===== src/rtl/ysyx22041405_ifu_fetch_if.sv =====
// ysyx22041405_ifu_fetch_if: instruction-memory request/response bus plus the IFU->IDU instruction handoff.
interface ysyx22041405_ifu_fetch_if #(
  parameter int WIDTH = 32
);
  logic             imem_req_valid;
  logic             imem_req_ready;
  logic [WIDTH-1:0] imem_req_addr;
  logic             imem_rsp_valid;
  logic [31:0]      imem_rsp_data;
  logic             imem_rsp_err;
  logic             if_valid;
  logic             if_ready;
  logic [WIDTH-1:0] if_pc;
  logic [31:0]      if_inst;
  logic             if_fault;
  modport master (
    output imem_req_valid, imem_req_addr, if_valid, if_pc, if_inst, if_fault,
    input  imem_req_ready, imem_rsp_valid, imem_rsp_data, imem_rsp_err, if_ready
  );
  modport slave (
    input  imem_req_valid, imem_req_addr, if_valid, if_pc, if_inst, if_fault,
    output imem_req_ready, imem_rsp_valid, imem_rsp_data, imem_rsp_err, if_ready
  );
endinterface


===== src/rtl/ysyx22041405_ifu_fetch.sv =====
// ysyx22041405_ifu_fetch: single-outstanding instruction fetch with redirect squash and held IDU slot.
// Optional YSYX22041405_IFU_MISALIGN_EN turns misaligned fetch PCs into fault slots instead of aligning them.
module ysyx22041405_ifu_fetch #(
  parameter int               WIDTH    = 32,
  parameter logic [WIDTH-1:0] RESET_PC = 32'h8000_0000
) (
  input  logic                 clk,
  input  logic                 rst,
  input  logic                 exu_redirect_valid,
  input  logic [WIDTH-1:0]     exu_next_pc,
  ysyx22041405_ifu_fetch_if.master bus
);
  typedef enum logic [1:0] {IDLE, REQ, WAIT, HOLD} state_t;
  state_t           state_q, state_d;
  logic [WIDTH-1:0] pc_q, pc_d, faddr_q, hold_pc_q, hold_pc_d;
  logic [31:0]      hold_inst_q, hold_inst_d;
  logic             hold_fault_q, hold_fault_d, kill_q, kill_d, misal, load_faddr;
`ifdef YSYX22041405_IFU_MISALIGN_EN
  localparam logic [WIDTH-1:0] ADDR_MASK = '1;
  assign misal = faddr_q[1:0] != 2'b00;
`else
  localparam logic [WIDTH-1:0] ADDR_MASK = ~WIDTH'(3);
  assign misal = 1'b0;
`endif
  always_comb begin
    state_d      = state_q;
    pc_d         = pc_q;
    kill_d       = kill_q;
    hold_pc_d    = hold_pc_q;
    hold_inst_d  = hold_inst_q;
    hold_fault_d = hold_fault_q;
    case (state_q)
      IDLE: begin
        state_d = REQ;
        kill_d  = kill_q | exu_redirect_valid;
      end
      REQ: begin
        if (misal) begin
          state_d      = exu_redirect_valid ? REQ : HOLD;
          hold_pc_d    = exu_redirect_valid ? hold_pc_q : faddr_q;
          hold_inst_d  = exu_redirect_valid ? hold_inst_q : 32'h0;
          hold_fault_d = exu_redirect_valid ? hold_fault_q : 1'b1;
        end else begin
          kill_d  = kill_q | exu_redirect_valid;
          state_d = bus.imem_req_ready ? WAIT : REQ;
        end
      end
      WAIT: begin
        // A response arriving with a redirect is the squashed one, so the kill is consumed here.
        if (bus.imem_rsp_valid && (kill_q || exu_redirect_valid)) begin
          kill_d  = 1'b0;
          state_d = REQ;
        end else if (bus.imem_rsp_valid) begin
          state_d      = HOLD;
          hold_pc_d    = faddr_q;
          hold_inst_d  = bus.imem_rsp_err ? 32'h0 : bus.imem_rsp_data;
          hold_fault_d = bus.imem_rsp_err;
        end else begin
          kill_d = kill_q | exu_redirect_valid;
        end
      end
      HOLD: begin
        state_d = (exu_redirect_valid || bus.if_ready) ? REQ : HOLD;
        pc_d    = bus.if_ready ? hold_pc_q + WIDTH'(4) : pc_q;
      end
    endcase
    if (exu_redirect_valid) pc_d = exu_next_pc;
    load_faddr = state_d == REQ && (state_q != REQ || misal);
  end
  always_ff @(posedge clk or negedge rst) begin
    if (!rst) begin
      state_q      <= IDLE;
      pc_q         <= RESET_PC;
      faddr_q      <= '0;
      kill_q       <= 1'b0;
      hold_pc_q    <= '0;
      hold_inst_q  <= 32'h0;
      hold_fault_q <= 1'b0;
    end else begin
      state_q      <= state_d;
      pc_q         <= pc_d;
      kill_q       <= kill_d;
      hold_pc_q    <= hold_pc_d;
      hold_inst_q  <= hold_inst_d;
      hold_fault_q <= hold_fault_d;
      if (load_faddr) faddr_q <= pc_d & ADDR_MASK;
    end
  end
  assign bus.imem_req_valid = state_q == REQ && !misal;
  assign bus.imem_req_addr  = faddr_q;
  assign bus.if_valid       = state_q == HOLD;
  assign bus.if_pc          = hold_pc_q;
  assign bus.if_inst        = hold_inst_q;
  assign bus.if_fault       = hold_fault_q;
endmodule


===== src/flat_wrapper.sv =====
// flat-port wrapper written by rule: the top's interface ports become plain ports
module ysyx22041405_ifu_fetch_flat 
#(
  parameter int               WIDTH    = 32,
  parameter logic [WIDTH-1:0] RESET_PC = 32'h8000_0000
)
  (clk, rst, exu_redirect_valid, exu_next_pc, bus_imem_req_valid, bus_imem_req_addr, bus_if_valid, bus_if_pc, bus_if_inst, bus_if_fault, bus_imem_req_ready, bus_imem_rsp_valid, bus_imem_rsp_data, bus_imem_rsp_err, bus_if_ready);
  ysyx22041405_ifu_fetch_if #(.WIDTH(WIDTH)) bus_i ();
  input  logic clk;
  input  logic rst;
  input  logic exu_redirect_valid;
  input  logic [WIDTH-1:0] exu_next_pc;
  output wire logic [$bits(bus_i.imem_req_valid)-1:0] bus_imem_req_valid;
  output wire logic [$bits(bus_i.imem_req_addr)-1:0] bus_imem_req_addr;
  output wire logic [$bits(bus_i.if_valid)-1:0] bus_if_valid;
  output wire logic [$bits(bus_i.if_pc)-1:0] bus_if_pc;
  output wire logic [$bits(bus_i.if_inst)-1:0] bus_if_inst;
  output wire logic [$bits(bus_i.if_fault)-1:0] bus_if_fault;
  input wire logic [$bits(bus_i.imem_req_ready)-1:0] bus_imem_req_ready;
  input wire logic [$bits(bus_i.imem_rsp_valid)-1:0] bus_imem_rsp_valid;
  input wire logic [$bits(bus_i.imem_rsp_data)-1:0] bus_imem_rsp_data;
  input wire logic [$bits(bus_i.imem_rsp_err)-1:0] bus_imem_rsp_err;
  input wire logic [$bits(bus_i.if_ready)-1:0] bus_if_ready;
  assign bus_imem_req_valid = bus_i.imem_req_valid;
  assign bus_imem_req_addr = bus_i.imem_req_addr;
  assign bus_if_valid = bus_i.if_valid;
  assign bus_if_pc = bus_i.if_pc;
  assign bus_if_inst = bus_i.if_inst;
  assign bus_if_fault = bus_i.if_fault;
  assign bus_i.imem_req_ready = bus_imem_req_ready;
  assign bus_i.imem_rsp_valid = bus_imem_rsp_valid;
  assign bus_i.imem_rsp_data = bus_imem_rsp_data;
  assign bus_i.imem_rsp_err = bus_imem_rsp_err;
  assign bus_i.if_ready = bus_if_ready;
  ysyx22041405_ifu_fetch #(.WIDTH(WIDTH), .RESET_PC(RESET_PC)) u_core (.clk(clk), .rst(rst), .exu_redirect_valid(exu_redirect_valid), .exu_next_pc(exu_next_pc), .bus(bus_i));
endmodule

===== config.mk =====
export PLATFORM = asap7
export DESIGN_NAME = ysyx22041405_ifu_fetch_flat
export DESIGN_NICKNAME = d
export VERILOG_FILES = /design/src/rtl/ysyx22041405_ifu_fetch_if.sv /design/src/rtl/ysyx22041405_ifu_fetch.sv /design/src/flat_wrapper.sv
export SDC_FILE = /design/constraint.sdc
export NUM_CORES = 1
export LEC_CHECK = 0
export ABC_AREA = 1
export BUFFER_PORTS_ARGS = -buffer_cell BUFx2_ASAP7_75t_R
export CORE_UTILIZATION = 43
export CORNER = WC
export DETAILED_ROUTE_END_ITERATION = 16
export PLACE_DENSITY = 0.64
export SLEW_MARGIN = 30
export SYNTH_ARGS = -nofsm -noshare
export SYNTH_HDL_FRONTEND = slang
export SYNTH_SLANG_ARGS = --single-unit

===== constraint.sdc =====
# times in ps, capacitances in fF
create_clock -name clk -period 870 [get_ports clk]
set_input_delay 43.5 -clock clk [delete_from_list [all_inputs] [get_ports clk]]
set_output_delay 43.5 -clock clk [all_outputs]
set_load 2 [all_outputs]

===== asap7_excerpts/config.mk =====
# Some lines of asap7/config.mk
# The design's config.mk overrides what is set with ?=.
export DONT_USE_CELLS          = *x1p*_ASAP7* *xp*_ASAP7*
export DONT_USE_CELLS          += SDF* ICG*
export IO_PLACER_H             ?= M4
export IO_PLACER_V             ?= M5
export MIN_ROUTING_LAYER       ?= M2
export MIN_CLK_ROUTING_LAYER   ?= M4
export MAX_ROUTING_LAYER       ?= M7

===== asap7_excerpts/tech.lef =====
# Some lines of asap7/lef/asap7_tech_1x_201209.lef
LAYER M1
  TYPE ROUTING ;
  DIRECTION VERTICAL ;
  PITCH 0.036 ;
  WIDTH 0.018 ;
END M1
LAYER M2
  TYPE ROUTING ;
  DIRECTION HORIZONTAL ;
  WIDTH 0.018 ;
  PITCH 0.045 0.036 ;
END M2
LAYER M3
  TYPE ROUTING ;
  DIRECTION VERTICAL ;
  PITCH 0.036 ;
  WIDTH 0.018 ;
END M3
LAYER M4
  TYPE ROUTING ;
  DIRECTION HORIZONTAL ;
  PITCH 0.048 ;
  WIDTH 0.024 ;
END M4
LAYER M5
  TYPE ROUTING ;
  DIRECTION VERTICAL ;
  PITCH 0.048 ;
  WIDTH 0.024 ;
END M5
LAYER M6
  TYPE ROUTING ;
  DIRECTION HORIZONTAL ;
  PITCH 0.064 ;
  WIDTH 0.032 ;
END M6
LAYER M7
  TYPE ROUTING ;
  DIRECTION VERTICAL ;
  PITCH 0.064 ;
  WIDTH 0.032 ;
  TYPE ROUTING ;
  DIRECTION VERTICAL ;
END M7
# Some lines of asap7/lef/asap7sc7p5t_28_R_1x_220121a.lef
SITE asap7sc7p5t
  CLASS CORE ;
  SIZE 0.054 BY 0.270 ;
END asap7sc7p5t

===== asap7_excerpts/setRC.tcl =====
# Some lines of asap7/setRC.tcl
# Resistance in kohm and capacitance in fF, per um of wire. Final timing uses extracted values instead.
set_layer_rc -layer M2 -resistance 4.62311E-02 -capacitance 1.84542E-01
set_layer_rc -layer M3 -resistance 3.63251E-02 -capacitance 1.53955E-01
set_layer_rc -layer M4 -resistance 2.03083E-02 -capacitance 1.89434E-01
set_layer_rc -layer M5 -resistance 1.93005E-02 -capacitance 1.71593E-01
set_layer_rc -layer M6 -resistance 1.18619E-02 -capacitance 1.76146E-01
set_layer_rc -layer M7 -resistance 1.25311E-02 -capacitance 1.47030E-01
set_wire_rc -signal -resistance 3.23151E-02 -capacitance 1.73323E-01
set_wire_rc -clock -resistance 5.13971E-02 -capacitance 1.44549E-01

===== asap7_excerpts/cells.lib =====
/* Parts of the Liberty data used for synthesis and timing (excerpt, values as in the source).
   Cells: for some kinds of gate, the type with the most instances after synthesis of run 1. Some
   cells of the worst setup path after synthesis of run 1 are included. Delay tables are given for
   some arcs of that path, cut to the rows and columns near its slews and loads. All files have the
   units and conditions of the first. Everything else is left out. */
/* asap7/lib/NLDM/asap7sc7p5t_AO_RVT_SS_nldm_211120.lib.gz */
library (asap7sc7p5t_AO_RVT_SS_nldm_211120) {
  delay_model : table_lookup;
  capacitive_load_unit (1,ff);
  leakage_power_unit : "1pW";
  time_unit : "1ps";
  voltage_unit : "1V";
  input_threshold_pct_fall : 50;
  input_threshold_pct_rise : 50;
  nom_temperature : 100;
  nom_voltage : 0.63;
  output_threshold_pct_fall : 50;
  output_threshold_pct_rise : 50;
  slew_lower_threshold_pct_fall : 10;
  slew_lower_threshold_pct_rise : 10;
  slew_upper_threshold_pct_fall : 90;
  slew_upper_threshold_pct_rise : 90;
  operating_conditions (PVT_0P63V_100C) {
    process : 1;
    temperature : 100;
    voltage : 0.63;
  }
  lu_table_template (delay_template_7x7_x1) {
    variable_1 : input_net_transition;
    variable_2 : total_output_net_capacitance;
  }
  cell (AOI21x1_ASAP7_75t_R) {
    area : 0.11664;
    leakage_power () {
      value : 1808.77;
    }
    pin (Y) {
      direction : output;
      function : "(!A1 * !B) + (!A2 * !B)";
      timing () {
        related_pin : "A2";
        timing_sense : negative_unate;
        timing_type : combinational;
        cell_rise (delay_template_7x7_x1) {
          index_1 ("20, 40");
          index_2 ("0.72, 1.44, 2.88");
          values ( \
            "18.8221, 23.4439, 32.6812", \
            "22.8421, 28.1972, 37.7186" \
          );
        }
      }
    }
    pin (A1) {
      direction : input;
      capacitance : 1.02945;
      rise_capacitance : 1.02081;
      fall_capacitance : 1.02945;
    }
    pin (A2) {
      direction : input;
      capacitance : 0.885352;
      rise_capacitance : 0.885352;
      fall_capacitance : 0.883103;
    }
    pin (B) {
      direction : input;
      capacitance : 1.06635;
      rise_capacitance : 1.06635;
      fall_capacitance : 1.06424;
    }
  }
}
/* asap7/lib/NLDM/asap7sc7p5t_INVBUF_RVT_SS_nldm_220122.lib.gz */
library (asap7sc7p5t_INVBUF_RVT_SS_nldm_211120) {
  lu_table_template (delay_template_7x7_x1) {
    variable_1 : input_net_transition;
    variable_2 : total_output_net_capacitance;
  }
  cell (BUFx3_ASAP7_75t_R) {
    area : 0.08748;
    pin (Y) {
      direction : output;
      function : "A";
      timing () {
        related_pin : "A";
        timing_sense : positive_unate;
        timing_type : combinational;
        cell_rise (delay_template_7x7_x1) {
          index_1 ("10, 20");
          index_2 ("2.88, 5.76, 11.52");
          values ( \
            "27.1437, 33.8478, 46.5008", \
            "30.8771, 37.5719, 50.2205" \
          );
        }
      }
    }
    pin (A) {
      direction : input;
      capacitance : 0.587707;
      rise_capacitance : 0.587656;
      fall_capacitance : 0.587707;
    }
  }
  cell (INVx1_ASAP7_75t_R) {
    area : 0.04374;
    leakage_power () {
      value : 707.158;
    }
    pin (Y) {
      direction : output;
      function : "!A";
    }
    pin (A) {
      direction : input;
      capacitance : 0.578766;
      rise_capacitance : 0.578766;
      fall_capacitance : 0.578112;
    }
  }
  cell (INVx2_ASAP7_75t_R) {
    area : 0.05832;
    pin (Y) {
      direction : output;
      function : "!A";
      timing () {
        related_pin : "A";
        timing_sense : negative_unate;
        timing_type : combinational;
        cell_fall (delay_template_7x7_x1) {
          index_1 ("20, 40, 80, 160");
          index_2 ("2.88, 5.76, 11.52");
          values ( \
            "16.7959, 23.8112, 37.7325", \
            "22.8326, 31.5101, 45.5291", \
            "31.2309, 43.3065, 60.842", \
            "42.288, 59.2652, 84.1483" \
          );
        }
      }
    }
    pin (A) {
      direction : input;
      capacitance : 1.10936;
      rise_capacitance : 1.10936;
      fall_capacitance : 1.10765;
    }
  }
}
/* asap7/lib/NLDM/asap7sc7p5t_SEQ_RVT_SS_nldm_220123.lib */
library (asap7sc7p5t_SEQ_RVT_SS_nldm_220123) {
  lu_table_template (delay_template_7x7) {
    variable_1 : input_net_transition;
    variable_2 : total_output_net_capacitance;
  }
  cell (DFFASRHQNx1_ASAP7_75t_R) {
    area : 0.37908;
    leakage_power () {
      value : 4004.39;
    }
    pin (QN) {
      direction : output;
      function : "IQN";
      timing () {
        related_pin : "CLK";
        timing_sense : non_unate;
        timing_type : rising_edge;
        cell_fall (delay_template_7x7) {
          index_1 ("5, 10");
          index_2 ("0.72, 1.44, 2.88");
          values ( \
            "80.3453, 89.6984, 103.894", \
            "82.1774, 91.5516, 105.75" \
          );
        }
      }
    }
    pin (CLK) {
      direction : input;
      capacitance : 0.433982;
      rise_capacitance : 0.433982;
      fall_capacitance : 0.433396;
    }
    pin (D) {
      direction : input;
      capacitance : 0.527811;
      rise_capacitance : 0.527811;
      fall_capacitance : 0.521693;
    }
    pin (RESETN) {
      direction : input;
      capacitance : 0.704025;
      rise_capacitance : 0.704025;
      fall_capacitance : 0.701066;
    }
    pin (SETN) {
      direction : input;
      capacitance : 1.02641;
      rise_capacitance : 1.02641;
      fall_capacitance : 1.0259;
    }
    ff (IQN,IQNN) {
      clear : "!SETN";
      clocked_on : "CLK";
      next_state : "!D";
      preset : "!RESETN";
    }
  }
}
/* asap7/lib/NLDM/asap7sc7p5t_SIMPLE_RVT_SS_nldm_211120.lib.gz */
library (asap7sc7p5t_SIMPLE_RVT_SS_nldm_211120) {
  lu_table_template (delay_template_7x7_x1) {
    variable_1 : input_net_transition;
    variable_2 : total_output_net_capacitance;
  }
  cell (AND3x1_ASAP7_75t_R) {
    area : 0.08748;
    pin (Y) {
      direction : output;
      function : "(A * B * C)";
      timing () {
        related_pin : "A";
        timing_sense : positive_unate;
        timing_type : combinational;
        cell_rise (delay_template_7x7_x1) {
          index_1 ("20, 40, 80, 160");
          index_2 ("0.72, 1.44");
          values ( \
            "36.3848, 42.2546", \
            "42.2451, 48.0964", \
            "51.2541, 57.2655", \
            "64.2065, 70.3738" \
          );
        }
      }
    }
    pin (A) {
      direction : input;
      capacitance : 0.548668;
      rise_capacitance : 0.547046;
      fall_capacitance : 0.548668;
    }
    pin (B) {
      direction : input;
      capacitance : 0.511133;
      rise_capacitance : 0.511133;
      fall_capacitance : 0.501984;
    }
    pin (C) {
      direction : input;
      capacitance : 0.510343;
      rise_capacitance : 0.510343;
      fall_capacitance : 0.499426;
    }
  }
  cell (NAND2x1_ASAP7_75t_R) {
    area : 0.08748;
    leakage_power () {
      value : 1019.9;
    }
    pin (Y) {
      direction : output;
      function : "(!A) + (!B)";
    }
    pin (A) {
      direction : input;
      capacitance : 0.924899;
      rise_capacitance : 0.924899;
      fall_capacitance : 0.89242;
    }
    pin (B) {
      direction : input;
      capacitance : 0.924444;
      rise_capacitance : 0.924352;
      fall_capacitance : 0.924444;
    }
  }
  cell (NOR2x1_ASAP7_75t_R) {
    area : 0.08748;
    leakage_power () {
      value : 1352.53;
    }
    pin (Y) {
      direction : output;
      function : "(!A * !B)";
    }
    pin (A) {
      direction : input;
      capacitance : 0.940205;
      rise_capacitance : 0.913092;
      fall_capacitance : 0.940205;
    }
    pin (B) {
      direction : input;
      capacitance : 0.955654;
      rise_capacitance : 0.955654;
      fall_capacitance : 0.953931;
    }
  }
}

* Word-level counts from Yosys, hierarchy flattened
Index checks and enable logic that the tools add are counted.
** Cells by class
- $add $sub $neg :: 1
- Equal/unequal tests :: 6
- Multiplexer cells :: 12
- Bitwise operators :: 2
- Reductions and logical operators :: 9
** Operators by type and width (count)
- $mux W32 :: 4
- $add A32 B3 Y32 const B :: 1
- $mux W2 :: 4
- $pmux W2 S4 :: 1
- $eq A2 B1 Y1 const B :: 2
- $eq A2 B2 Y1 const B :: 2
- $ne A3 B2 Y1 const B :: 1
- $reduce_and A3 Y1 :: 1
- $logic_and A1 B1 Y1 :: 2
- $logic_not A2 Y1 :: 1
- $logic_or A1 B1 Y1 :: 2
- $mux W1 :: 2
- $ne A2 B1 Y1 const B :: 1
- $pmux W1 S2 :: 1
- $reduce_and A2 Y1 :: 1
- $reduce_bool A2 Y1 :: 1
- $reduce_or A2 Y1 :: 1
- $not A1 Y1 :: 1
- $or A1 B1 Y1 :: 1
** Word-level totals
- Flip-flop bits (word level) :: 126
- Bits of input ports :: 71
- Output and inout bits :: 99
- Word-level logic and storage cells :: 37

* Logic depth before layout (Yosys ltp)
Gate-level depths: netlist of run 1.
- Depth in word-level cells :: 6
- Mapped depth :: 9
- Mapped depth without buffers :: 9

* Worst setup path after synthesis of run 1
Ideal clock, no wire load.
- Path type :: reg2reg
- Start point :: register u_core.state_q[1]
- End point :: register u_core.faddr_q[20], in the netlist u_core.bus.imem_req_addr[20]
- Arrival time :: 409.8 ps
- Path slack :: 422.2 ps
- Cell stages (with the launch flop) :: 10
- Period minus slack after synthesis :: 447.8 ps
- Cells stage by stage :: DFFASRHQNx1 INVx1 AND3x1 BUFx3 INVx2 BUFx3 BUFx3 AOI21x1 AOI21x1 OAI21x1
** Between the ends
- Longest elaborated chain between the ends :: 5
- Elaborated cells on any way between the ends :: 12
** Ends and longest elaborated chain
- start: declaration :: RTL line ysyx22041405_ifu_fetch.sv:14 : state_t state_q, state_d;
- start signal: assignment :: RTL line ysyx22041405_ifu_fetch.sv:80 : state_q <= state_d;
- $mux W2 :: RTL line ysyx22041405_ifu_fetch.sv:53 : end else if (bus.imem_rsp_valid) begin
- $mux W2 :: RTL line ysyx22041405_ifu_fetch.sv:50 : if (bus.imem_rsp_valid && (kill_q || exu_redirect_valid)) begin
- $pmux W2 S4 :: RTL line ysyx22041405_ifu_fetch.sv:32 : case (state_q)
- $eq A2 B1 Y1 :: RTL line ysyx22041405_ifu_fetch.sv:68 : load_faddr = state_d == REQ && (state_q != REQ || misal);
- $logic_and A1 B1 Y1 :: RTL line ysyx22041405_ifu_fetch.sv:68
- end signal: assignment :: RTL line ysyx22041405_ifu_fetch.sv:86 : if (load_faddr) faddr_q <= pc_d & ADDR_MASK;
- end: declaration :: RTL line ysyx22041405_ifu_fetch.sv:15 : logic [WIDTH-1:0] pc_q, pc_d, faddr_q, hold_pc_q, hold_pc_d;
Parallel ways exist; a longest one is shown, timed or not. The select of a mux whose other input is x is not followed.
A chain may end at the register's enable or synchronous reset.

* Final worst setup path of run 1
- Start point :: register u_core.state_q[1]
- End point :: register u_core.hold_inst_q[30], in the netlist u_core.bus.if_inst[30]
** Between the ends
- Longest elaborated chain between the ends :: 2
** Ends and longest elaborated chain
- $eq A2 B2 Y1 :: RTL line ysyx22041405_ifu_fetch.sv:32
- $reduce_and A3 Y1 (no line)
- end signal: assignment :: RTL line ysyx22041405_ifu_fetch.sv:84 : hold_inst_q <= hold_inst_d;
- end: declaration :: RTL line ysyx22041405_ifu_fetch.sv:16 : logic [31:0] hold_inst_q, hold_inst_d;
No other way between the ends.

* Cells and area after synthesis of run 1, for the excerpt's cell types
** Instances and area
- INVx1 :: count 150, area 6.561 um^2
- DFFASRHQNx1 :: count 126, area 47.764 um^2
- NAND2x1 :: count 79, area 6.911 um^2
- NOR2x1 :: count 63, area 5.511 um^2
- AOI21x1 :: count 52, area 6.065 um^2
- AND3x1 :: count 37, area 3.237 um^2
- BUFx3 :: count 4, area 0.350 um^2
- INVx2 :: count 2, area 0.117 um^2
- other types (23) :: count 224, area 23.984 um^2
- total :: count 737, area 100.500 um^2

* Slew, load and delay along the worst setup path after synthesis of run 1
Ideal clock, no wire load.
** Start of the path
- Path type :: reg2reg
- Clock arrival at the launching flip-flop :: 0.0 ps
** Arcs
- DFFASRHQNx1 :: arc CLK to QN, transitions rise to fall, input transition 0.0 ps, fanout 3, load 2.82 fF, cell delay 101.4 ps, output arrival 101.4 ps
- INVx1 :: arc A to Y, transitions fall to rise, input transition 59.5 ps, fanout 4, load 2.46 fF, cell delay 39.7 ps, output arrival 141.2 ps
- AND3x1 :: arc A to Y, transitions rise to rise, input transition 49.4 ps, fanout 1, load 0.59 fF, cell delay 43.3 ps, output arrival 184.5 ps
- BUFx3 :: arc A to Y, transitions rise to rise, input transition 19.2 ps, fanout 10, load 7.21 fF, cell delay 40.5 ps, output arrival 224.9 ps
- INVx2 :: arc A to Y, transitions rise to fall, input transition 40.1 ps, fanout 6, load 3.90 fF, cell delay 25.9 ps, output arrival 250.9 ps
- BUFx3 :: arc A to Y, transitions fall to fall, input transition 27.8 ps, fanout 10, load 6.70 fF, cell delay 43.5 ps, output arrival 294.3 ps
- BUFx3 :: arc A to Y, transitions fall to fall, input transition 29.6 ps, fanout 10, load 8.95 fF, cell delay 48.0 ps, output arrival 342.3 ps
- AOI21x1 :: arc A2 to Y, transitions fall to rise, input transition 36.7 ps, fanout 1, load 1.02 fF, cell delay 24.4 ps, output arrival 366.7 ps
- AOI21x1 :: arc A1 to Y, transitions rise to fall, input transition 35.7 ps, fanout 2, load 1.45 fF, cell delay 24.1 ps, output arrival 390.8 ps
- OAI21x1 :: arc A2 to Y, transitions fall to rise, input transition 26.8 ps, fanout 1, load 0.53 fF, cell delay 19.0 ps, output arrival 409.8 ps
** End of the path
- Arrival time :: 409.8 ps
- Data required time :: 832.0 ps
- Path slack :: 422.2 ps

==> summary.txt, run 1 <==
Yosys
  – Syn_area_per_cell: approximately 0.14 sq um
  – Post-synth top area cell: DFFASRHQNx1
  – Area fraction of the dominant cell type after synthesis: roughly 48%
  – Async S/R FF share, synth: between 90% and 100%
  – Synth cell types: 31
  – Synthesized area: approximately 100 sq um
  – Post-synthesis sequential area ratio: between 40% and 50%
  – Synth area leaders: DFFASRHQNx1 (48%), NAND2x1 (6.9%), INVx1 (6.5%)
  – FF+latch count, synth: between 100 and 150
  – Synth Instances: approximately 740
  – Post-synth top flop: DFFASRHQNx1
  – Syn. warnings: 1

STA
  – Final setup violation count: 0
  – Tmin final: slightly below 700 ps
  – Worst-Margin Slew: around 200 ps
  – Slew Limit Fails: 0
  – Fmax: approximately 1.5 GHz
  – Period Utilization, post-route: between 70 and 80%
  – Unrepaired setup endpoints after global routing: no
  – Final TNS setup: 0 ps
  – Max_slew headroom: roughly 36%
  – Final clock skew: 8.439 ps
  – Final Hold Violating Endpoints: 0

Routing
  – DR WL/cell: around 1.8 um
  – Total number of vias: between 7000 and 8000
  – DRC viols: 0
  – Number of nets still failing antenna checks after routing: 0
  – Post-DR vias/cell: around 6
  – First-pass DRT Iterations: 4
  – First DRT Iteration DRCs: 169
  – Routed WL: 2332 um

Run
  – Max-cap violations: 0

Power
  – Power per cell area: slightly below 5000 mW/mm^2
  – VDD IR max: approximately 1.6 mV
  – Leak pwr: 1350 nW

Critical path
  – Crit path DAT: roughly 770 ps
  – Crit path max fanout: 35
  – Crit path launch type: register
  – Max incr delay on CP: around 110 ps
  – R2R Setup Slk: between 150 and 200 ps
  – CP max-delay cell: DFFASRHQNx1
  – Crit Path Category: register to register
  – Ordered list of cells on the worst path: INVx1 > AND4x1 > BUFx2 > AND2x2 > INVx2 > NOR2x1 > BUFx2 > AO22x1 > BUFx2
  – Crit. End Element: register
  – Cell repeated most along the worst path: BUFx2
  – CP required: 960 ps
  – Top delay family on crit path: buffers and inverters
  – CP Buf/Inv Count: 5

Global routing
  – Vias in the first global route: 7649
  – Largest net degree at the start of global routing: 61
  – GRT Residual Overflow: 0
  – First-pass GRT wire length: approximately 3700 um
  – GRT Util Overall: 9.659%

Final layout
  – Register area: ~48 sq um
  – Number of filler cells placed in the layout: between 1000 and 1500
  – Area of the multi-input gates: about 42 sq um
  – Post-route cell area: approximately 140 sq um
  – Ant diodes: 0
  – Area Growth Syn to Fin: 35.94%
  – Final #Nets: between 1000 and 1500
  – Ratio of cells with drive above 1 in the final layout: a little over a third

CTS
  – H-Tree Depth: 4
  – Root Buffer: BUFx4
  – Clk Latency, worst-skew pair: between 100 and 150 ps
  – Sink Count: roughly 130
  – CTS Buf Count: 17
  – Clock tree buffer depth: 2
  – Clock slew seen by the registers of the worst setup and hold paths: 22 ps
  – CTS tree: built

Place
  – Final RePlAce weighted congestion: about 0.56
  – Post-DP HPWL: 1636 um
  – Dpl cell area: about 120 sq um
  – Number of I/O port buffers: 163

Min path
  – Worst hold path type: input port to register

Floorplanning
  – Die H: ~17 um
  – Core area: 230.2 sq um
  – Die width: ~17 um
  – Io pins: between 150 and 200
  – Die ar.: 298.8 sq um
  – Site row count: between 50 and 60
  – Starting Density: between 40 and 50%

Status
  – Status: finished, final reports clean
[per-stage QoR]
| step | std cells | util [%] | hold slack [ps] | worst slack (ps) | power, mW |
|---|---|---|---|---|---|
| final | 1305 | 59.33 | 3.549 | 188.2 | 0.6665 |
| after global routing | 1305 | 59.33 | 0.1577 | 159.5 | 0.6929 |
| after CTS | 1290 | 58.71 | 0.3860 | 194.8 | 0.6677 |
| after detailed placement | 1112 | 51.62 | 78.41 | 206.8 | 0.4935 |
| after global placement | 1110 | 51.44 | 77.90 | 209.3 | 0.4907 |
| after floorplan | 865 | - | 0.6576 | 422.2 | 0.4249 |
[final timing paths]
kind                                              from                     endpoint  cells after the start
min in group asynchronous                          rst              u_core.pc_q[31]                      5
max in group asynchronous                          rst          u_core.bus.if_pc[7]                      6
hold / removal                      exu_redirect_valid              u_core.pc_q[10]                      5
hold reg to reg            u_core.bus.imem_req_addr[3]  u_core.bus.imem_req_addr[3]                      1
setup reg to reg                     u_core.state_q[1]       u_core.bus.if_inst[30]                      9
setup / recovery                     u_core.state_q[1]       u_core.bus.if_inst[30]                      9
[registers in the layout, indices dropped and copies added (netlist names)]
| signal | flops |
|---|---|
| u_core.bus.imem_req_addr | 30 |
| u_core.state_q | 2 |
| u_core.bus.if_fault | 1 |
| u_core.pc_q | 30 |
| u_core.kill_q | 1 |
| u_core.bus.if_inst | 32 |
| u_core.bus.if_pc | 30 |
[metal layers]
layer  GRT usage, %  wire length (um)  share of wire (%)  vias to the layer above
M1                -                 -                  -                     3063
M2            20.81               870                 37                     4350
M4            3.373               182                7.8                      126
M3            20.20              1184                 51                      421
M5            2.843                94                4.0                        0
M7                0                 0                  0                        -
M6                0                 0                  0                        0
[power breakdown]
part           total [mW]  switching, mW  internal [mW]
logic               0.294          0.169          0.124
clock network       0.151         0.0546         0.0965
registers           0.221         0.0280          0.193
[synth_stat cells (4+ instances only)]
library cell	instances
INVx1	150
DFFASRHQNx1	126
NAND2x1	79
NOR2x1	63
AOI21x1	52
OAI21x1	46
AO21x1	42
AND3x1	37
AO22x1	34
BUFx2	31
AND2x2	17
OA21x2	10
OR2x2	8
OAI22x1	6
XOR2x2	5
BUFx3	4
NAND2x2	4
OR3x1	4
[worst reg2reg max path, delay by kind of cell (launching register included)]
family	cells	stage delay [ps]
buffers and inverters	5	326
and+or+nand+nor	3	153
DFF	1	111
AOI/OAI and AO/OA	1	58
[kinds of logic (layout without fill, tap and decap cells)]
family	count (synthesis)	after routing	synth area share (%)
xor gates and xnor gates	5	5	0.7979
AOI/OAI and AO/OA	192	192	21.65
DFF	126	126	47.53
buffers and inverters	194	522	10.39
other	2	130	0.08704
and+or+nand+nor	218	218	19.56
[what timing repair did]
item / 4_1_cts / 5_1_grt
hold buffers: 146 / 11
setup buffers: 0 / 0
hold endpoints to repair: 154 / 18
[cell type report]
type | count | share of cell area [%]
clock inverter | 6 | 0.3522
clock buffer | 26 | 3.725
tie | 130 | 4.162
sequential | 126 | 34.96
tap | 112 | 2.391
multi-input combinational | 415 | 30.90
timing repair buffer | 337 | 18.55
inverter | 153 | 4.963
[cell usage in the layout, fill, tap and decap left out]
cell / count
BUFx2: 328
INVx1: 148
DFFASRHQNx1: 126
TIEHIx1: 126
NAND2x1: 79
NOR2x1: 63
AOI21x1: 52
OAI21x1: 46
AO21x1: 42
AND3x1: 37
AO22x1: 34
BUFx10: 24
AND2x2: 17
OA21x2: 10
OR2x2: 8
OAI22x1: 6
XOR2x2: 5
BUFx8: 5
INVx3: 4
NAND2x2: 4
OR3x1: 4
INVx2: 4
TIELOx1: 4
INVx4: 3
BUFx6f: 3
NOR2x2: 2
NAND3x1: 2
AND4x1: 1
NOR3x1: 1
OA22x2: 1
AO221x1: 1
BUFx4: 1
BUFx5: 1
BUFx3: 1
Power figures use the tool's default switching activity.
==> run 2: changes to the inputs <==
PLACE_DENSITY = 0.66   (was 0.64)
clock period = 622 ps   (was 870 ps; I/O delays follow)
==> run 2 against run 1 <==
Effect of this change: setup slack got worse by 140 ps; sequential power increased by 40%; cell area grew 1.3%; routed wire length did not move; combinational power grew 41%; via count is 0.28% higher; global-route usage hardly changed; clock-buffer cell count is 2 lower; critical endpoint is now u_core.bus.if_inst[25]; highest routed layer unchanged.
==> summary.txt, run 2 (synthesis gave the netlist of run 1 again) <==
Status
  – Status: finished, final reports clean

Min path
  – Worst hold path type: input port to register
  – Endpoint, Worst Hold: u_core.pc_q[6]
  – Hold path startpoint: exu_next_pc[6]
  – WHS Path Cells: 5 (unchanged)

Global routing
  – GRT Util Overall: 9.708% (+0.048 points)
  – Vias in the first global route: 7812 (+2.1%)
  – First-pass GRT wire length: 3727 um (+0.57%)
  – GRT Residual Overflow: 0 (unchanged)
  – Largest net degree at the start of global routing: 71 (+16%)

Final layout
  – Max reg flops: 32 (unchanged)
  – Final #Nets: 1274 (+1.8%)
  – Ant diodes: 0 (unchanged)
  – Area Growth Syn to Fin: 37.69%
  – Most frequent cells in the layout: BUFx2 (345), INVx1 (148), DFFASRHQNx1 (126), TIEHIx1 (126), NAND2x1 (79)
  – Commonest non-fill, non-tap cell in the layout: BUFx2
  – Ratio of cells with drive above 1 in the final layout: 36.46% (+1.2 points)

Routing
  – Post-DR vias/cell: 6.015 (-1.4%)
  – DRC viols: 0 (unchanged)
  – DR WL/cell: 1.757 um (-1.7%)
  – First DRT Iteration DRCs: 86 (-49%)
  – Total number of vias: 7982 (+0.28%)
  – First-pass DRT Iterations: 3 (-1)
  – Routed WL: 2332 um (unchanged)
  – Number of nets still failing antenna checks after routing: 0 (unchanged)

Critical path
  – R2R Path Start: u_core.state_q[1]
  – Crit path max fanout: 17 (-51%)
  – Crit path launch type: register
  – Reg2reg end: u_core.bus.if_inst[25]
  – R2R Setup Slk: 48 ps (-140 ps)
  – R2R cell count: 8 (-1)
  – Crit path DAT: 662 ps (-110 ps)
  – CP required: 711 ps (-250 ps)
  – Crit. End Element: register
  – Crit Path Category: register to register

Place
  – Final RePlAce weighted congestion: 0.5543 (-1.5%)
  – Post-DP HPWL: 1637 um (about the same)
  – Number of I/O port buffers: 163 (unchanged)

Floorplanning
  – Die H: 17.29 um (unchanged)
  – Site row count: 56 (unchanged)
  – Starting Density: 43.65% (unchanged)
  – Die width: 17.29 um (unchanged)
  – Die ar.: 298.8 sq um (unchanged)
  – Core area: 230.2 sq um (unchanged)
  – Io pins: 170 (unchanged)

Power
  – Power per cell area: 6674 mW/mm^2 (+37%)
  – VDD IR max: 2.065 mV (+30%)
  – Total power: 0.9236 mW (+39%)
  – Leak pwr: 1384 nW (+2.6%)

CTS
  – CTS Buf Count: 17 (unchanged)
  – Root Buffer: BUFx4
  – Clock tree buffer depth: 2 (unchanged)
  – Clock slew seen by the registers of the worst setup and hold paths: 21 ps (about the same)
  – Clk Latency, worst-skew pair: 123 ps (about the same)
  – CTS tree: built
  – Cts hold-fix bufs: 175 (+20%)
  – Sink Count: 126 (unchanged)
  – Setup repair bufs after CTS: 0 (unchanged)
  – H-Tree Depth: 4 (unchanged)

STA
  – Tmin final: 573.6 ps (-108.3 ps)
  – Max_slew headroom: 30.76% (-5.2 points)
  – Slew Limit Fails: 0 (unchanged)
  – Fmax: 1.743 GHz (+19%)
  – Final TNS setup: 0 ps (unchanged)
  – Final clock skew: 8.589 ps (+0.1499 ps)
  – Final Hold Violating Endpoints: 0 (unchanged)
  – Final setup violation count: 0 (unchanged)
  – Worst-Margin Slew: 221.6 ps (+16.66 ps)
  – Period Utilization, post-route: 92.21% (+14 points)
  – Unrepaired setup endpoints after global routing: no

Run
  – Max-cap violations: 0 (unchanged)
run 2: how the worst max path moves through the flow:
stage                       from                      endpoint  slack [ps]  cells after the start
2_1_floorplan  u_core.state_q[1]  u_core.bus.imem_req_addr[20]         174                      9
3_3_place_gp   u_core.state_q[1]  u_core.bus.imem_req_addr[17]          86                      8
3_5_place_dp   u_core.state_q[1]  u_core.bus.imem_req_addr[17]          80                      8
4_1_cts        u_core.state_q[1]        u_core.bus.if_inst[27]          56                      8
5_1_grt        u_core.state_q[1]        u_core.bus.if_inst[25]          30                      8
6_report       u_core.state_q[1]        u_core.bus.if_inst[25]          48                      8
run 2: area by class of cell:
type,count,area [sq um]
Clock inverter,7,0.5978
Inverter,153,6.780
Tap cell,112,3.266
Sequential cell,126,47.76
Fill cell,1306,91.87
Tie cell,130,5.686
Clock buffer,24,4.578
Timing Repair Buffer,360,27.50
Multi-Input combinational cell,415,42.21
run 2: power breakdown:
group / leakage, nW / total [mW] / internal (mW) / switching, mW
Combinational: 1000 / 0.415 / 0.177 / 0.237
Sequential: 280 / 0.309 / 0.270 / 0.0390
Clock: 103 / 0.200 / 0.122 / 0.0771
Total: 1380 / 0.924 / 0.569 / 0.353
run 2: metal layers:
layer  GRT usage, %  wire, um  vias to the layer above
M7                0         0                        -
M6                0         0                        0
M5            3.544       110                        0
M4            3.086       184                      124
M3            20.29      1179                      395
M2            20.60       857                     4355
M1                -         -                     3108
run 2: per-stage QoR:
step / cells / utilization [%] / worst slack (ps) / instance area, sq um / hold WS, ps
after global placement: 1112 / 51.57 / 86.20 / 118.7 / 65.47
after global routing: 1327 / 60.10 / 30.13 / 138.4 / 0.03954
after detailed placement: 1112 / 51.57 / 79.73 / 118.7 / 66.09
after floorplan: 865 / - / 174.2 / 106.1 / -11.74
final: 1327 / 60.10 / 48.44 / 138.4 / 3.854
after CTS: 1318 / 59.40 / 56.32 / 136.8 / 0.02968
run 2: worst max-delay path, cell delays in order (launching register included):
cell         delay [ps]
DFFASRHQNx1         111
INVx1                45
AND4x1              104
AND2x2               55
INVx2                13
NOR2x1               76
BUFx6f               63
AO22x1               39
BUFx2                28
==> run 3: changes to the inputs <==
HOLD_SLACK_MARGIN = 5.0   (was unset)
==> run 3 against run 2 <==
Effect of this change: critical path depth is the same; flip-flop and latch count is the same; global-route usage barely moved; first-iteration DRC count increased by 13%; die area stayed put; largest cell class unchanged; worst hold slack better by 6.1 ps; sequential power barely moved; cell area barely moved; sequential share of layout area is essentially flat; clock skew about the same.
==> summary.txt, run 3 (synthesis gave the netlist of run 1 again) <==
Critical path
  – R2R Setup Slk: 51 ps (+2 ps)
  – Crit Path Category: register to register
  – CP required: 711 ps (about the same)
  – Crit path DAT: 660 ps (-2 ps)
  – Crit. End Element: register
  – R2R Path Start: u_core.state_q[1]
  – Setup crit start: u_core.state_q[1]
  – Crit path max fanout: 17 (unchanged)
  – Crit path launch type: register

STA
  – Tmin final: 571.4 ps (-2.156 ps)
  – Period Utilization, post-route: 91.87% (-0.35 points)
  – Final setup violation count: 0 (unchanged)
  – Final Hold Violating Endpoints: 0 (unchanged)
  – Max_slew headroom: 37.80% (+7.0 points)
  – Fmax: 1.750 GHz (+0.38%)
  – Final clock skew: 8.541 ps (-0.04842 ps)
  – Hold_ws: 9.983 ps (+6.129 ps)
  – Worst-Margin Slew: 199.0 ps (-22.52 ps)
  – Unrepaired setup endpoints after global routing: no
  – Final TNS setup: 0 ps (unchanged)
  – Slew Limit Fails: 0 (unchanged)

Final layout
  – Register area: 47.76 sq um (unchanged)
  – Area of the multi-input gates: 42.21 sq um (unchanged)
  – Ant diodes: 0 (unchanged)
  – Post-route cell area: 138.3 sq um (about the same)
  – Area Growth Syn to Fin: 37.62% (about the same)
  – Number of filler cells placed in the layout: 1309 (+0.23%)
  – Ratio of cells with drive above 1 in the final layout: 36.41% (-0.052 points)
  – Final #Nets: 1273 (-0.078%)
  – Non-filler cells, final: 1326 (-0.075%)
  – Commonest non-fill, non-tap cell in the layout: BUFx2
  – Max reg flops: 32 (unchanged)
  – Most frequent cells in the layout: BUFx2 (344), INVx1 (148), DFFASRHQNx1 (126), TIEHIx1 (126), NAND2x1 (79)

CTS
  – Clk Latency, worst-skew pair: 123 ps (about the same)
  – CTS Buf Count: 17 (unchanged)
  – Sink Count: 126 (unchanged)
  – Cts hold-fix bufs: 174 (-0.57%)
  – Setup repair bufs after CTS: 0 (unchanged)
  – Clock tree buffer depth: 2 (unchanged)
  – CTS tree: built
  – H-Tree Depth: 4 (unchanged)
  – Root Buffer: BUFx4
  – Clock slew seen by the registers of the worst setup and hold paths: 22 ps (about the same)

Power
  – Total power: 0.9235 mW (about the same)
  – VDD IR max: 2.067 mV (about the same)
  – Leak pwr: 1384 nW (about the same)
  – Power per cell area: 6677 mW/mm^2 (about the same)

Floorplanning
  – Die ar.: 298.8 sq um (unchanged)
  – Io pins: 170 (unchanged)
  – Die H: 17.29 um (unchanged)
  – Core area: 230.2 sq um (unchanged)
  – Starting Density: 43.65% (unchanged)
  – Die width: 17.29 um (unchanged)
  – Site row count: 56 (unchanged)

Routing
  – Routed WL: 2320 um (-0.51%)
  – DRC viols: 0 (unchanged)
  – Number of nets still failing antenna checks after routing: 0 (unchanged)
  – DR WL/cell: 1.750 um (-0.44%)
  – First-pass DRT Iterations: 3 (unchanged)
  – Total number of vias: 7994 (+0.15%)
  – Post-DR vias/cell: 6.029 (+0.23%)
  – First DRT Iteration DRCs: 97 (+13%)

Place
  – Number of I/O port buffers: 163 (unchanged)
  – Dpl cell area: 118.7 sq um (unchanged)
  – Final RePlAce weighted congestion: 0.5543 (unchanged)
  – Placed instance count: 1112 (unchanged)
  – Post-DP HPWL: 1637 um (unchanged)

Global routing
  – GRT Residual Overflow: 0 (unchanged)
  – First-pass GRT wire length: 3713 um (-0.38%)
  – Largest net degree at the start of global routing: 72 (+1.4%)
  – GRT Util Overall: 9.666% (-0.042 points)
  – Vias in the first global route: 7788 (-0.31%)

Status
  – Status: finished, final reports clean

Run
  – Max-cap violations: 0 (unchanged)

Min path
  – Worst hold path type: input port to register
  – Hold path startpoint: exu_redirect_valid
==> run 3: cell count changes in the layout (fill, tap and decap cells not counted), sizes merged <==
cell | before | now
BUF | 384 | 383
==> run 3: final cells by class <==
cell class	count	area share [%]
flip-flops and latches	126	34.54
inverters	153	4.902
clock inverters	7	0.4322
multi-input cells	415	30.52
repair buffers	359	19.83
tie cells	130	4.111
clock buffers	24	3.310
well taps	112	2.361
==> run 3: worst max-delay path, cell delays in order (launching register included) <==
cell         delay [ps]
DFFASRHQNx1         111
INVx1                45
AND4x1              103
AND2x2               54
INVx2                13
NOR2x1               76
BUFx6f               63
AO22x1               39
BUFx2                28
==> run 3: through the flow <==
stage | worst slack (ps) | util, %
floorplan | 174.2 | -
global placement | 86.20 | 51.57
detailed placement | 79.73 | 51.57
CTS | 56.32 | 59.37
global route | 30.13 | 60.07
finish | 50.59 | 60.07
==> run 3: layer usage <==
layer	vias up	global-route usage [%]	wire length, um
M4	121	2.982	183
M2	4377	20.61	852
M5	0	3.355	103
M1	3106	-	-
M7	-	0	0
M6	0	0	0
M3	390	20.32	1181
==> run 3: report_power, final <==
| group | switching [mW] | leakage [nW] | internal [mW] |
|---|---|---|---|
| combinational | 0.237 | 1000 | 0.177 |
| clock | 0.0771 | 103 | 0.122 |
| sequential | 0.0390 | 280 | 0.270 |
==> run 3: final timing paths <==
kind / endpoint / cells after the start
max: u_core.bus.if_inst[25] / 8
max reg2reg: u_core.bus.if_inst[25] / 8
min in group asynchronous: u_core.bus.if_inst[20] / 5
min reg2reg: u_core.bus.imem_req_addr[3] / 1
min: u_core.pc_q[10] / 5
max in group asynchronous: u_core.pc_q[31] / 5
